File: src/rtl/fetch_ctrl_pkg.sv
// Shared fetch-stage definitions: state encodings, reset PC default, word width, NOP.
// No timing of its own; pure constants and helpers.
// No flow control involved.
package fetch_ctrl_pkg;

    localparam logic [1:0] ST_IDLE  = 2'd0;
    localparam logic [1:0] ST_RUN   = 2'd1;
    localparam logic [1:0] ST_FAULT = 2'd2;

    localparam int          INST_W       = 32;
    localparam logic [31:0] DEF_RESET_PC = 32'h0000_0000;
    localparam logic [31:0] NOP_INST     = 32'h0000_0000;

    // A fetch target is legal only on a 4-byte boundary.
    function automatic logic is_word_aligned(input logic [1:0] lsb);
        return (lsb == 2'b00);
    endfunction

endpackage

File: src/rtl/fetch_ctrl.sv
// Instruction fetch controller: owns the PC, reads the combinational ROM, presents {pc, inst} to decode.
// Latency: start -> first valid slot two edges later; redirect costs one bubble; 1 inst/cycle sustained.
// Backpressure: slot and PC hold while out_valid && !out_ready; redirect always wins over a stall.
module fetch_ctrl
    import fetch_ctrl_pkg::*;
#(
    parameter int                ADDR_W   = 32,
    parameter logic [ADDR_W-1:0] RESET_PC = ADDR_W'(DEF_RESET_PC)
) (
    input  logic              clk,
    input  logic              rst,
    input  logic              start,
    output logic [ADDR_W-1:0] rom_addr,
    input  logic [INST_W-1:0] rom_inst,
    output logic              out_valid,
    input  logic              out_ready,
    output logic [INST_W-1:0] out_inst,
    output logic [ADDR_W-1:0] out_pc,
    input  logic              redirect,
    input  logic [ADDR_W-1:0] redirect_pc,
    output logic              fault,
    output logic [31:0]       fetch_count
);

    logic [1:0]        state;
    logic [ADDR_W-1:0] pc;
    logic              target_ok;

    assign rom_addr  = pc;
    assign fault     = (state == ST_FAULT);
    assign target_ok = is_word_aligned(redirect_pc[1:0]);

    // Handshake counter: counts every accepted slot regardless of state or redirect.
    always_ff @(posedge clk) begin
        if (rst) begin
            fetch_count <= 32'd0;
        end else if (out_valid && out_ready) begin
            fetch_count <= fetch_count + 32'd1;
        end
    end

    // State, PC and output slot sequencing; redirect has priority over fetching.
    always_ff @(posedge clk) begin
        if (rst) begin
            state     <= ST_IDLE;
            pc        <= RESET_PC;
            out_valid <= 1'b0;
            out_inst  <= NOP_INST;
            out_pc    <= '0;
        end else begin
            case (state)
                ST_IDLE: begin
                    // A redirect before start just retargets the first fetch.
                    if (redirect) begin
                        pc <= redirect_pc;
                        if (!target_ok) begin
                            state <= ST_FAULT;
                        end else if (start) begin
                            state <= ST_RUN;
                        end
                    end else if (start) begin
                        state <= ST_RUN;
                    end
                end
                ST_RUN: begin
                    if (redirect) begin
                        // Flush the slot; the wrong-path instruction is dropped.
                        out_valid <= 1'b0;
                        pc        <= redirect_pc;
                        if (!target_ok) begin
                            state <= ST_FAULT;
                        end
                    end else if (!out_valid || out_ready) begin
                        out_inst  <= rom_inst;
                        out_pc    <= pc;
                        out_valid <= 1'b1;
                        pc        <= pc + ADDR_W'(4);
                    end
                end
                ST_FAULT: begin
                    // Terminal until reset: PC frozen, nothing presented.
                    out_valid <= 1'b0;
                end
                default: begin
                    // Unreachable encoding: park safely in FAULT.
                    out_valid <= 1'b0;
                    state     <= ST_FAULT;
                end
            endcase
        end
    end

endmodule

File: config.mk
export PLATFORM = asap7
export DESIGN_NAME = fetch_ctrl
export DESIGN_NICKNAME = d
export VERILOG_FILES = /design/src/rtl/fetch_ctrl_pkg.sv /design/src/rtl/fetch_ctrl.sv
export SDC_FILE = /design/constraint.sdc
export NUM_CORES = 1
export LEC_CHECK = 0
export BUFFER_PORTS_ARGS = -buffer_cell BUFx2_ASAP7_75t_R
export CAP_MARGIN = 40
export CORE_AREA = 2 2 15.3 15.5
export CORNER = WC
export CTS_CLUSTER_DIAMETER = 10
export DETAILED_ROUTE_END_ITERATION = 10
export DIE_AREA = 0 0 17.3 17.5
export HOLD_SLACK_MARGIN = 6.0
export PLACE_DENSITY = 0.83
export SYNTH_ARGS = -nofsm -noshare
export SYNTH_HDL_FRONTEND = slang
export SYNTH_SLANG_ARGS = --single-unit
export TNS_END_PERCENT = 5
File: constraint.sdc
# times in ps, capacitances in fF
create_clock -name clk -period 1280 [get_ports clk]
set_clock_uncertainty 20 [all_clocks]
set_input_delay 64 -clock clk [delete_from_list [all_inputs] [get_ports clk]]
set_output_delay 64 -clock clk [all_outputs]
set_load 5 [all_outputs]
---- After elaboration in Yosys (flattened, before gate mapping) ----
Cells that the tools add are included.
storage, ports and cells
  flip-flop bits (word level) ............. 131
  output and inout port bits .............. 130
  logic and storage cells ................. 40
cells by class
  add/subtract/negate cells ............... 2
  eq/ne operators ......................... 6
  multiplexer cells ....................... 13
  bitwise logic cells ..................... 3
  reduce and logical (&&, ||, !) cells .... 10
operators by type and width
  cell                                           number
  2-to-1 mux 32 bit                              3
  case mux 32 bit (2 select lines)               1
  adder 32 x 1 -> 32 bit, second input constant  1
  adder 32 x 3 -> 32 bit, second input constant  1
  2-to-1 mux 2 bit                               5
  AND reduction 3 bit                            3
  != test 2 bit, second input constant           3
  case mux 2 bit (3 select lines)                1
  logical NOT 2 bit                              2
  != test 3 bit, second input constant           1
  NOT 1 bit                                      3
  == test 2 x 1 -> 1 bit, second input constant  1
  == test 2 bit, second input constant           1
  2-to-1 mux 1 bit                               2
  case mux 1 bit (2 select lines)                1
  AND reduction 2 bit                            1
  nonzero test 2 bit                             1
  logical AND 1 bit                              1
  logical NOT 1 bit                              1
  logical OR 1 bit                               1

---- Longest topological paths before layout ----
Gate-level depths: netlist of run 1.
  depth in word-level cells ............... 5
  mapped depth ............................ 8
  mapped depth without buffers ............ 5

---- Least setup slack after synthesis of run 1 ----
Ideal clock, no wire load.
  path type ............................... register to register
  start ................................... reg pc[10], in the netlist rom_addr[10]
  end ..................................... reg pc[29], in the netlist rom_addr[29]
  library setup time ...................... 30.0 ps
  arrival ................................. 454.0 ps
  slack ................................... 776.0 ps
  cell stages (with the launch flop) ...... 7
  buffers on the path ..................... 1
  period minus slack after synthesis ...... 504.0 ps
  cell sequence ........................... DFFHQNx1 > OR5x2 > OR3x1 > BUFx3 > OR5x1 > NAND3x1 > AND5x2
between the ends
  cells in the longest elaborated chain, start to end .. 4
RTL lines
  what                              RTL line          source
  start: declaration                fetch_ctrl.sv:26  logic [ADDR_W-1:0] pc;
  start signal: assignment          fetch_ctrl.sv:55  pc <= redirect_pc;
  start signal: assignment          fetch_ctrl.sv:69  pc <= redirect_pc;
  start signal: assignment          fetch_ctrl.sv:77  pc <= pc + ADDR_W'(4);
  adder 32 x 3 -> 32 bit            fetch_ctrl.sv:77
  2-to-1 mux 32 bit                 fetch_ctrl.sv:73  end else if (!out_valid || out_ready) begin
  2-to-1 mux 32 bit                 fetch_ctrl.sv:66  if (redirect) begin
  case mux 32 bit (2 select lines)  fetch_ctrl.sv:51  case (state)
Every way passes these cells. The select of a mux whose other input is x is not followed.
A chain may end at the register's enable or synchronous reset.

---- Final worst setup path of run 1 ----
  start ................................... reg state[1]
  end ..................................... reg out_inst[9]
between the ends
  cells in the longest elaborated chain, start to end .. 2
RTL lines
  what                           RTL line          source
  start: declaration             fetch_ctrl.sv:25  logic [1:0] state;
  start signal: assignment       fetch_ctrl.sv:45  state <= ST_IDLE;
  start signal: assignment       fetch_ctrl.sv:57  state <= ST_FAULT;
  start signal: assignment       fetch_ctrl.sv:59  state <= ST_RUN;
  == test 2 x 1 -> 1 bit         fetch_ctrl.sv:51
  AND reduction 3 bit (no line)  --
  end signal: assignment         fetch_ctrl.sv:74  out_inst <= rom_inst;
  end: declaration               fetch_ctrl.sv:17  output logic [INST_W-1:0] out_inst,
Every way passes these cells.

==> summary.md, run 1 <==
| Metric | Value |
|---|---|
| # H-tree levels | `4` |
| CP endpoint kind | `register` |
| Antenna diodes | `0` |
| GP Congestion | `0.566` |
| Seq/Total Area, Yosys | `0.374` |
| Critical path peak fanout | `33` |
| Postcts setup bufs | `0` |
| Core area | `175 um2` |
| Yosys cell types | `35` |
| Fin crit share | `0.510` |
| Clock Path Buffers | `2` |
| Routed via count | `8032` |
| Flop pwr share | `0.409` |
| Die area | `303 um2` |
| Final hold vios | `0` |
| Fin. max-slew vios | `0` |
| Post-CTS Resized | `0` |
| Power Internal | `0.000195 W` |
| Worst Setup Path Type | `reg -> reg` |
| Die height | `17.5 um` |
| Startpoint types | `register` |
| DRT antenna net count | `0` |
| Horiz. Die Dim | `17.3 um` |
| Global-route wire length before repair | `3820 um` |
| Final Util | `0.694` |
| RSZ-0062 raised after global routing | `no` |
| CP Data Required Time | `1357 ps` |
| Vias in the first global route | `7369` |
| Fin nets | `1096` |
| Vias per Instance | `7.06` |
| Row cnt | `49` |
| GRT Residual Overflow | `0` |
| Post-Syn Nets | `928` |
| Combinational group share of total power | `0.141` |
| I/O pin cnt | `199` |
| Wire length per cell | `2.20 um` |
| Dominant cell type by area after synthesis | `DFFHQNx1` |
| Setup TNS | `0 ps` |
| DR pass1 iterations | `4` |
| YS warnings | `1` |
| Gate Count Post-Synth | `859` |
| Worst EP arrival | `730 ps` |
| Ratio of cells with drive above 1 in the final layout | `0.477` |
| Outcome | `completed` |
| HP Class | `in -> reg` |
| Residual DRC | `0` |
| Total global-route track usage | `0.0978` |
| R2R setup slack | `627 ps` |
| Clk network pwr share | `0.450` |
| Switching pwr | `0.0000615 W` |
| Initial core utilization | `0.583` |
| Maximum clock frequency | `1530 MHz` |
| Largest net degree at the start of global routing | `86` |
| Actual slew at the worst max-slew pin | `292 ps` |
| Share of the synthesized area in the top cell type | `0.374` |
| Worst-skew pair later-pin latency | `123 ps` |
| Max_slew headroom | `0.0865` |
| Total CTS buffers | `17` |
| Hold path depth | `4` |
| Area grow syn2layout | `19.1%` |
| Syn_area_per_cell | `0.119 um2` |
| TritonCTS Sinks | `131` |
| Switching Share | `0.238` |
| Register bit total from synthesis | `131` |
| Clock root cell | `BUFx4` |
| Worst R2R Path Depth | `5` |
| Worst VDD drop | `947 uV` |
| Min Tclk post-route | `653 ps` |
| Setup violations, final | `0` |
| Clk slew on worst S/H paths | `21 ps` |
| Dpl hpwl | `1820 um` |
| Leakage | `1640 nW` |
| CTS tree | `built` |
| Count of input and output buffers | `198` |
| Hold buffers post-CTS | `72` |
| Initial DRC Count | `124` |
| Synth Cell Area | `102 um2` |
| Routed WL | `2500 um` |
| Max_cap viols | `0` |
| Power per cell area | `2130 nW/um2` |
| Largest cells by area after synthesis | `DFFHQNx1 (37%), BUFx2 (8.6%), OA211x2 (8.3%)` |
## area by class of cell
| cell class | count | area [um2] |
|---|---|---|
| flip-flops and latches | 131 | 38.2 |
| inverters | 137 | 6.02 |
| well taps | 98 | 2.86 |
| repair buffers | 279 | 20.4 |
| fillers | 902 | 53.5 |
| multi-input cells | 461 | 47.8 |
| clock inverters | 2 | 0.146 |
| clock buffers | 29 | 6.12 |
## power by group through the flow
| stage | Combinational (W) | Clock [W] | Sequential [W] |
|---|---|---|---|
| 2_1_floorplan | 0.0000283 | 0 | 0.000107 |
| 6_report | 0.0000364 | 0.000116 | 0.000106 |
| 3_5_place_dp | 0.0000332 | 0 | 0.000109 |
| 4_1_cts | 0.0000364 | 0.000117 | 0.000106 |
| 3_3_place_gp | 0.0000330 | 0 | 0.000109 |
| 5_1_grt | 0.0000380 | 0.000120 | 0.000106 |
## registers in the layout, indices dropped and copies added, names as in the netlist
register and flops:
state 2, out_valid 1, out_pc 32, rom_addr 32, out_inst 32, fetch_count 32
## critical path, cell delays in order (launching register included)
cell	delay (ps)
DFFHQNx1	167
AND2x2	138
NAND2x1	79
BUFx2	112
OR2x2	61
OA211x2	39
## stage by stage
| stage | setup slack (ps) | instance area (um2) | hold slack, ps | total power (W) | instances |
|---|---|---|---|---|---|
| 5_1_grt | 610 | 121 | 6.37 | 0.000264 | 1137 |
| 2_1_floorplan | 776 | 102 | 62.6 | 0.000136 | 859 |
| 3_5_place_dp | 633 | 110 | 67.9 | 0.000142 | 1031 |
| 3_3_place_gp | 643 | 110 | 68.9 | 0.000142 | 1031 |
| 6_report | 627 | 121 | 11.7 | 0.000259 | 1137 |
| 4_1_cts | 638 | 121 | 6.42 | 0.000259 | 1134 |
## logic make-up after synthesis
family                 Yosys count  share of synthesized area
AO/OA/AOI/OAI                  179                      0.197
AND/OR/NAND/NOR                267                      0.247
flip-flops                     131                      0.374
XOR/XNOR                        15                     0.0236
buffers and inverters          267                      0.157
## cell usage after synthesis, drive strengths merged
master	number
INV	137
DFFHQN	131
BUF	130
OA211	73
NAND2	58
OR3	48
OR2	47
AO21	35
OR4	35
AND2	22
AND3	22
OA21	20
OAI21	19
AOI21	16
OR5	15
XNOR2	15
NOR2	8
AO32	7
NAND3	4
AND4	3
AOI221	3
NOR3	3
AND5	2
AO22	2
AOI211	2
AO221	1
AO31	1
## path summary, 6_finish.rpt
kind	to	start
setup / recovery	out_inst[9]$_SDFFE_PP0P_	state[1]$_SDFFE_PP0P_
hold / removal	rom_addr[17]$_SDFFE_PP0P_	redirect_pc[17]
setup reg to reg	out_inst[9]$_SDFFE_PP0P_	state[1]$_SDFFE_PP0P_
hold reg to reg	out_pc[2]$_SDFFE_PP0P_	out_pc[2]$_SDFFE_PP0P_
## layer usage
layer  global-route usage  vias up  wire length [um]
M6                      0        2                 0
M7                      0        -                 0
M3                  0.186      573              1140
M5                 0.0400        2               162
M4                 0.0475      147               316
M2                  0.206     4169               881
M1                      -     3139                 -
## cells in the final DEF, fill, tap and decap left out, types with 21 or more instances in the layout
master,synthesis,final
OR4x1,30,30
BUFx10,0,21
DFFHQNx1,131,131
OR3x1,48,48
INVx1,137,136
OR2x2,45,45
AND3x1,22,22
NAND2x1,58,58
AO21x1,35,35
OA211x2,73,73
AND2x2,22,22
BUFx2,121,279
(Power assumes the default switching activity.)
==> run 2, diff against run 1 <==
- CORE_AREA: 2 2 15.3 15.5 -> 2 2 15.8 16
- DIE_AREA: 0 0 17.3 17.5 -> 0 0 17.8 18
- PLACE_DENSITY: 0.83 -> 0.78
- clock period: 1280 -> 635 ps (I/O delays scaled with it)
==> summary.md, run 2 (synthesis gave the netlist of run 1 again) <==
| Metric | Value |
|---|---|
| Core area | `189 um2` |
| CP endpoint kind | `register` |
| Most frequent cells in the layout | `BUFx2 (374), INVx1 (136), DFFHQNx1 (131)` |
| Worst-skew pair later-pin latency | `123 ps` |
| Hold path depth | `5` |
| Max_cap viols | `0` |
| Die area | `320 um2` |
| DRT antenna net count | `0` |
| Max_slew headroom | `0.342` |
| GRT Residual Overflow | `0` |
| Fin crit share | `0.863` |
| Hold path endpoint | `rom_addr[31]$_SDFFE_PP0P_` |
| Ratio of cells with drive above 1 in the final layout | `0.523` |
| Total CTS buffers | `17` |
| Routed via count | `8516` |
| Global-route wire length before repair | `4050 um` |
| Slack of the critical path | `86.8 ps` |
| Post-CTS Resized | `0` |
| Setup TNS | `0 ps` |
| Hold buffers post-CTS | `166` |
| Initial DRC Count | `163` |
| Initial core utilization | `0.540` |
| Clock root cell | `BUFx4` |
| Dpl hpwl | `1880 um` |
| HP Class | `in -> reg` |
| Worst-path cell chain | `OR4x1 -> OR5x1 -> OR5x1 -> NAND3x1 -> AND5x2 -> BUFx2` |
| Reg2Reg Launch Point | `rom_addr[20]$_SDFFE_PP0P_` |
| Min Tclk post-route | `548 ps` |
| Worst VDD drop | `1890 uV` |
| Maximum clock frequency | `1820 MHz` |
| R2R Path End | `rom_addr[29]$_SDFFE_PP0P_` |
| Critical path peak fanout | `7` |
| Actual slew at the worst max-slew pin | `211 ps` |
| Fin nets | `1195` |
| TritonCTS Sinks | `131` |
| Final Util | `0.684` |
| Horiz. Die Dim | `17.8 um` |
| Slowest stage delay, CP | `116 ps` |
| Wire length per cell | `2.11 um` |
| Largest net degree at the start of global routing | `65` |
| Total global-route track usage | `0.0965` |
| Row cnt | `51` |
| GP Congestion | `0.563` |
| Clk slew on worst S/H paths | `22 ps` |
| RSZ-0062 raised after global routing | `no` |
| Postcts setup bufs | `0` |
| Vias per Instance | `6.86` |
| Outcome | `completed` |
| CP Data Required Time | `716 ps` |
| Leakage | `1760 nW` |
| Power per cell area | `4190 nW/um2` |
| Residual DRC | `0` |
| Clock Path Buffers | `2` |
| Die height | `18 um` |
| # H-tree levels | `4` |
| Startpoint types | `register` |
| Antenna diodes | `0` |
| Number of buffers and inverters on the critical path | `1` |
| Multi-input gate area | `47.8 um2` |
| Commonest non-fill, non-tap cell in the layout | `BUFx2` |
| Final hold vios | `0` |
| Fin. max-slew vios | `0` |
| # fillers | `985` |
| CTS tree | `built` |
| Crit path max-delay family | `simple AND/OR/NAND/NOR gates` |
| Worst Setup Path Type | `reg -> reg` |
| Most used cell, CP | `OR5x1` |
| Setup violations, final | `0` |
| Area grow syn2layout | `26.7%` |
| Routed WL | `2610 um` |
| I/O pin cnt | `199` |
| DR pass1 iterations | `4` |
| Worst EP arrival | `630 ps` |
| Count of input and output buffers | `198` |
| R2R setup slack | `87 ps` |
| Vias in the first global route | `7923` |
| Worst path slowest cell | `DFFHQNx1` |
| HP Start | `redirect_pc[31]` |
| Worst R2R Path Depth | `6` |
| Register Area | `38.2 um2` |
| Pre-CTS setup slack | `116 ps` |
-- run 2: changes by cell type in the layout (fill, tap and decap cells not counted) --
cell / before / now
BUFx2: 279 / 374
BUFx24: 3 / 4
BUFx3: 0 / 3
BUFx4f: 3 / 1
INVx3: 3 / 4
INVx5: 0 / 2
-- run 2: final cells by class --
cell class              instances  share of cell area
flip-flops and latches        131               0.295
clock buffers                  27              0.0484
repair buffers                378               0.214
multi-input cells             461               0.369
well taps                     102              0.0230
clock inverters                 5             0.00327
inverters                     137              0.0466
-- run 2: layer usage --
| metal | routed length (um) | vias to the layer above | track usage |
|---|---|---|---|
| M6 | 0 | 0 | 0 |
| M4 | 318 | 132 | 0.0438 |
| M2 | 931 | 4450 | 0.203 |
| M1 | - | 3338 | - |
| M7 | 0 | - | 0 |
| M3 | 1230 | 596 | 0.192 |
| M5 | 137 | 0 | 0.0318 |
-- run 2: stage by stage --
stage,cells,power (W),hold slack (ps),instance area [um2]
floorplan,859,0.000272,46.1,102
finish,1241,0.000542,12.5,129
global route,1241,0.000553,6.32,129
detailed placement,1043,0.000285,68.0,111
global placement,1043,0.000285,66.2,111
CTS,1241,0.000543,9.17,129
-- run 2: worst reg2reg max path: stages (launching register included) --
cell and delay, ps:
DFFHQNx1 116, OR4x1 89, OR5x1 88, OR5x1 87, NAND3x1 35, AND5x2 64, BUFx2 28
-- run 2: how the worst max path moves through the flow --
stage	slack (ps)	to	startpoint	depth (start not counted)
2_1_floorplan	131	rom_addr[29]$_SDFFE_PP0P_	rom_addr[10]$_SDFFE_PP0P_	6
3_3_place_gp	122	rom_addr[29]$_SDFFE_PP0P_	rom_addr[20]$_SDFFE_PP0P_	5
3_5_place_dp	116	rom_addr[29]$_SDFFE_PP0P_	rom_addr[20]$_SDFFE_PP0P_	5
4_1_cts	90	rom_addr[29]$_SDFFE_PP0P_	rom_addr[20]$_SDFFE_PP0P_	6
5_1_grt	77	rom_addr[29]$_SDFFE_PP0P_	rom_addr[20]$_SDFFE_PP0P_	6
6_report	87	rom_addr[29]$_SDFFE_PP0P_	rom_addr[20]$_SDFFE_PP0P_	6
-- run 2: power breakdown --
group / switching (W) / internal [W] / leakage (nW)
registers: 0.00000763 / 0.000204 / 341
clock network: 0.0000806 / 0.000167 / 139
logic: 0.0000429 / 0.0000379 / 1280
total: 0.000131 / 0.000409 / 1760
==> run 3, diff against run 2 <==
- ABC_AREA: unset -> 1
- CORE_AREA: 2 2 15.8 16 -> 2 2 16.5 16.7
- DIE_AREA: 0 0 17.8 18 -> 0 0 18.5 18.7
- PLACE_DENSITY: 0.78 -> 0.79
==> summary.md, run 3 <==
| Metric | Value |
|---|---|
| Outcome | `completed` |
| Clk slew on worst S/H paths | `24 ps` |
| Syn_area_per_cell | `0.116 um2` |
| Pre-CTS setup slack | `158 ps` |
| YS warnings | `1` |
| Largest cells by area after synthesis | `DFFHQNx1 (33%), NAND2x1 (10%), NOR2x1 (7.5%)` |
| Switching Share | `0.279` |
| HP Class | `in -> reg` |
| Switching pwr | `0.000142 W` |
| Reg2Reg Launch Point | `out_valid$_SDFFE_PP0P_` |
| Seq/Total Area, Yosys | `0.332` |
| Clk network pwr share | `0.411` |
| Fin nets | `1361` |
| Max_cap viols | `0` |
| Leakage | `1860 nW` |
| Residual DRC | `0` |
| Total CTS buffers | `17` |
| # fillers | `1008` |
| Power per cell area | `3560 nW/um2` |
| Fin. max-slew vios | `0` |
| Most frequent cells in the layout | `BUFx2 (397), INVx1 (144), NAND2x1 (132)` |
| Post-Syn Nets | `1061` |
| Post-route cell area | `143 um2` |
| Yosys cell types | `30` |
| Routed WL | `2840 um` |
| RSZ-0062 raised after global routing | `no` |
| Worst EP arrival | `619 ps` |
| Count of input and output buffers | `198` |
| Post-CTS Resized | `0` |
| Asr flop ratio synth | `0` |
| Initial core utilization | `0.558` |
| TritonCTS Sinks | `131` |
| Worst Hold Slack | `11.4 ps` |
| Die height | `18.7 um` |
| Most instantiated cells after synthesis | `INVx1 (147), NAND2x1 (132), DFFHQNx1 (131)` |
| Max_slew headroom | `0.114` |
| Row cnt | `53` |
| Global-route wire length before repair | `4370 um` |
| Core area | `206 um2` |
| Wire length per cell | `2.01 um` |
| Setup violations, final | `0` |
| Total global-route track usage | `0.0966` |
| Fin crit share | `0.846` |
| Vias in the first global route | `8689` |
| Flop pwr share | `0.415` |
| Count leader, synth | `INVx1` |
| Gate Count Post-Synth | `992` |
| Synth Cell Area | `115 um2` |
| I/O pin cnt | `199` |
| GRT Residual Overflow | `0` |
| Setup TNS | `0 ps` |
| Min Tclk post-route | `537 ps` |
| # H-tree levels | `4` |
| Actual slew at the worst max-slew pin | `284 ps` |
| Clock Path Buffers | `2` |
| R2R setup slack | `98 ps` |
| Layout Cells excl Fill | `1411` |
| Commonest non-fill, non-tap cell in the layout | `BUFx2` |
| Most used DFF post-synth | `DFFHQNx1` |
| Largest net degree at the start of global routing | `94` |
| Horiz. Die Dim | `18.5 um` |
| Worst-skew pair later-pin latency | `124 ps` |
| Placed Instance Area | `123 um2` |
| Dpl cells | `1184` |
| Final hold vios | `0` |
| Worst R2R Path Depth | `9` |
| GP Congestion | `0.576` |
| Slack of the critical path | `97.6 ps` |
| Initial DRC Count | `147` |
| CP Data Required Time | `717 ps` |
| Die area | `346 um2` |
| Dominant cell type by area after synthesis | `DFFHQNx1` |
| DRT antenna net count | `0` |
| Worst Setup SP | `out_valid$_SDFFE_PP0P_` |
| Worst VDD drop | `1540 uV` |
| Area grow syn2layout | `24.5%` |
| R2R Path End | `rom_addr[6]$_SDFFE_PP0P_` |
| DR pass1 iterations | `4` |
| Ratio of cells with drive above 1 in the final layout | `0.457` |
| Crit path to | `rom_addr[6]$_SDFFE_PP0P_` |
| Antenna diodes | `0` |
| Power Internal | `0.000366 W` |
| Clock root cell | `BUFx4` |
| HP Start | `redirect_pc[23]` |
| Register bit total from synthesis | `131` |
| Vias per Instance | `6.54` |
| Maximum clock frequency | `1860 MHz` |
| Combinational group share of total power | `0.174` |
| Worst Setup Path Type | `reg -> reg` |
| Dpl hpwl | `1960 um` |
| Critical path peak fanout | `30` |
| CP endpoint kind | `register` |
| CTS tree | `built` |
| Startpoint types | `register` |
| Share of the synthesized area in the top cell type | `0.332` |
| Routed via count | `9225` |
run 3: cell count changes in the layout (fill, tap and decap cells not counted), sizes merged, moves of 10 or more:
cell,previous run,this run
AO21,35,25
AOI21,16,49
BUF,405,422
INV,142,162
NAND2,58,138
NOR2,8,105
OA21,20,31
OAI21,19,45
OR2,47,2
OR3,48,34
OR4,35,1
OR5,15,0
XNOR2,15,0
run 3: layout make-up:
cell class | instances | area [um2] | area share
Multi-Input combinational cell | 589 | 60.0 | 0.419
Sequential cell | 131 | 38.2 | 0.267
Timing Repair Buffer | 401 | 29.5 | 0.206
Inverter | 152 | 6.79 | 0.0474
Clock buffer | 21 | 4.42 | 0.0308
Tap cell | 106 | 3.09 | 0.0216
Clock inverter | 11 | 1.27 | 0.00885
run 3: layer usage:
| layer | part of all wire | vias up | global-route usage | wire length [um] |
|---|---|---|---|---|
| M2 | 0.36 | 4817 | 0.208 | 1030 |
| M6 | 0 | 0 | 0 | 0 |
| M7 | 0 | - | 0 | 0 |
| M4 | 0.12 | 109 | 0.0403 | 339 |
| M1 | - | 3701 | - | - |
| M5 | 0.036 | 0 | 0.0232 | 103 |
| M3 | 0.48 | 598 | 0.197 | 1360 |
run 3: power by group through the flow:
| stage | Combinational (W) | Sequential (W) | Clock, W |
|---|---|---|---|
| floorplan | 0.0000610 | 0.000216 | 0 |
| global placement | 0.0000714 | 0.000218 | 0 |
| detailed placement | 0.0000716 | 0.000218 | 0 |
| CTS | 0.0000870 | 0.000212 | 0.000212 |
| global route | 0.0000925 | 0.000212 | 0.000219 |
| finish | 0.0000887 | 0.000212 | 0.000210 |
run 3: stage by stage:
step / util / power [W]
6_report: 0.694 / 0.000510
3_3_place_gp: 0.598 / 0.000289
2_1_floorplan: - / 0.000277
3_5_place_dp: 0.598 / 0.000290
5_1_grt: 0.694 / 0.000524
4_1_cts: 0.690 / 0.000511
run 3: cell families after synthesis:
group | share of synthesized area
buffers and inverters | 0.146
xor gates and xnor gates | 0.0125
DFF | 0.332
AOI/OAI and AO/OA | 0.220
and+or+nand+nor | 0.289
run 3: worst min-delay path by stage:
stage | cells after the start | to | slack (ps)
2_1_floorplan | 2 | rom_addr[2]$_SDFFE_PP0P_ | 31
3_3_place_gp | 3 | rom_addr[2]$_SDFFE_PP0P_ | 62
3_5_place_dp | 3 | rom_addr[4]$_SDFFE_PP0P_ | 63
4_1_cts | 5 | out_inst[3]$_SDFFE_PP0P_ | 6
5_1_grt | 5 | out_inst[26]$_SDFFE_PP0P_ | 6
6_report | 6 | rom_addr[23]$_SDFFE_PP0P_ | 11
run 3: timing repair:
| action | 4_1_cts | 5_1_grt |
|---|---|---|
| endpoints found under the hold margin | 79 | 13 |
| setup buffers | 0 | 0 |
| hold buffers | 182 | 13 |
run 3: worst max-delay path, cell delays in order (launching register included):
cell,delay (ps)
DFFHQNx1,106
NOR2x2,41
OAI21x1,33
BUFx2,122
OA21x2,64
OA21x2,32
BUFx2,28
NAND2x1,13
AOI21x1,18
BUFx2,34
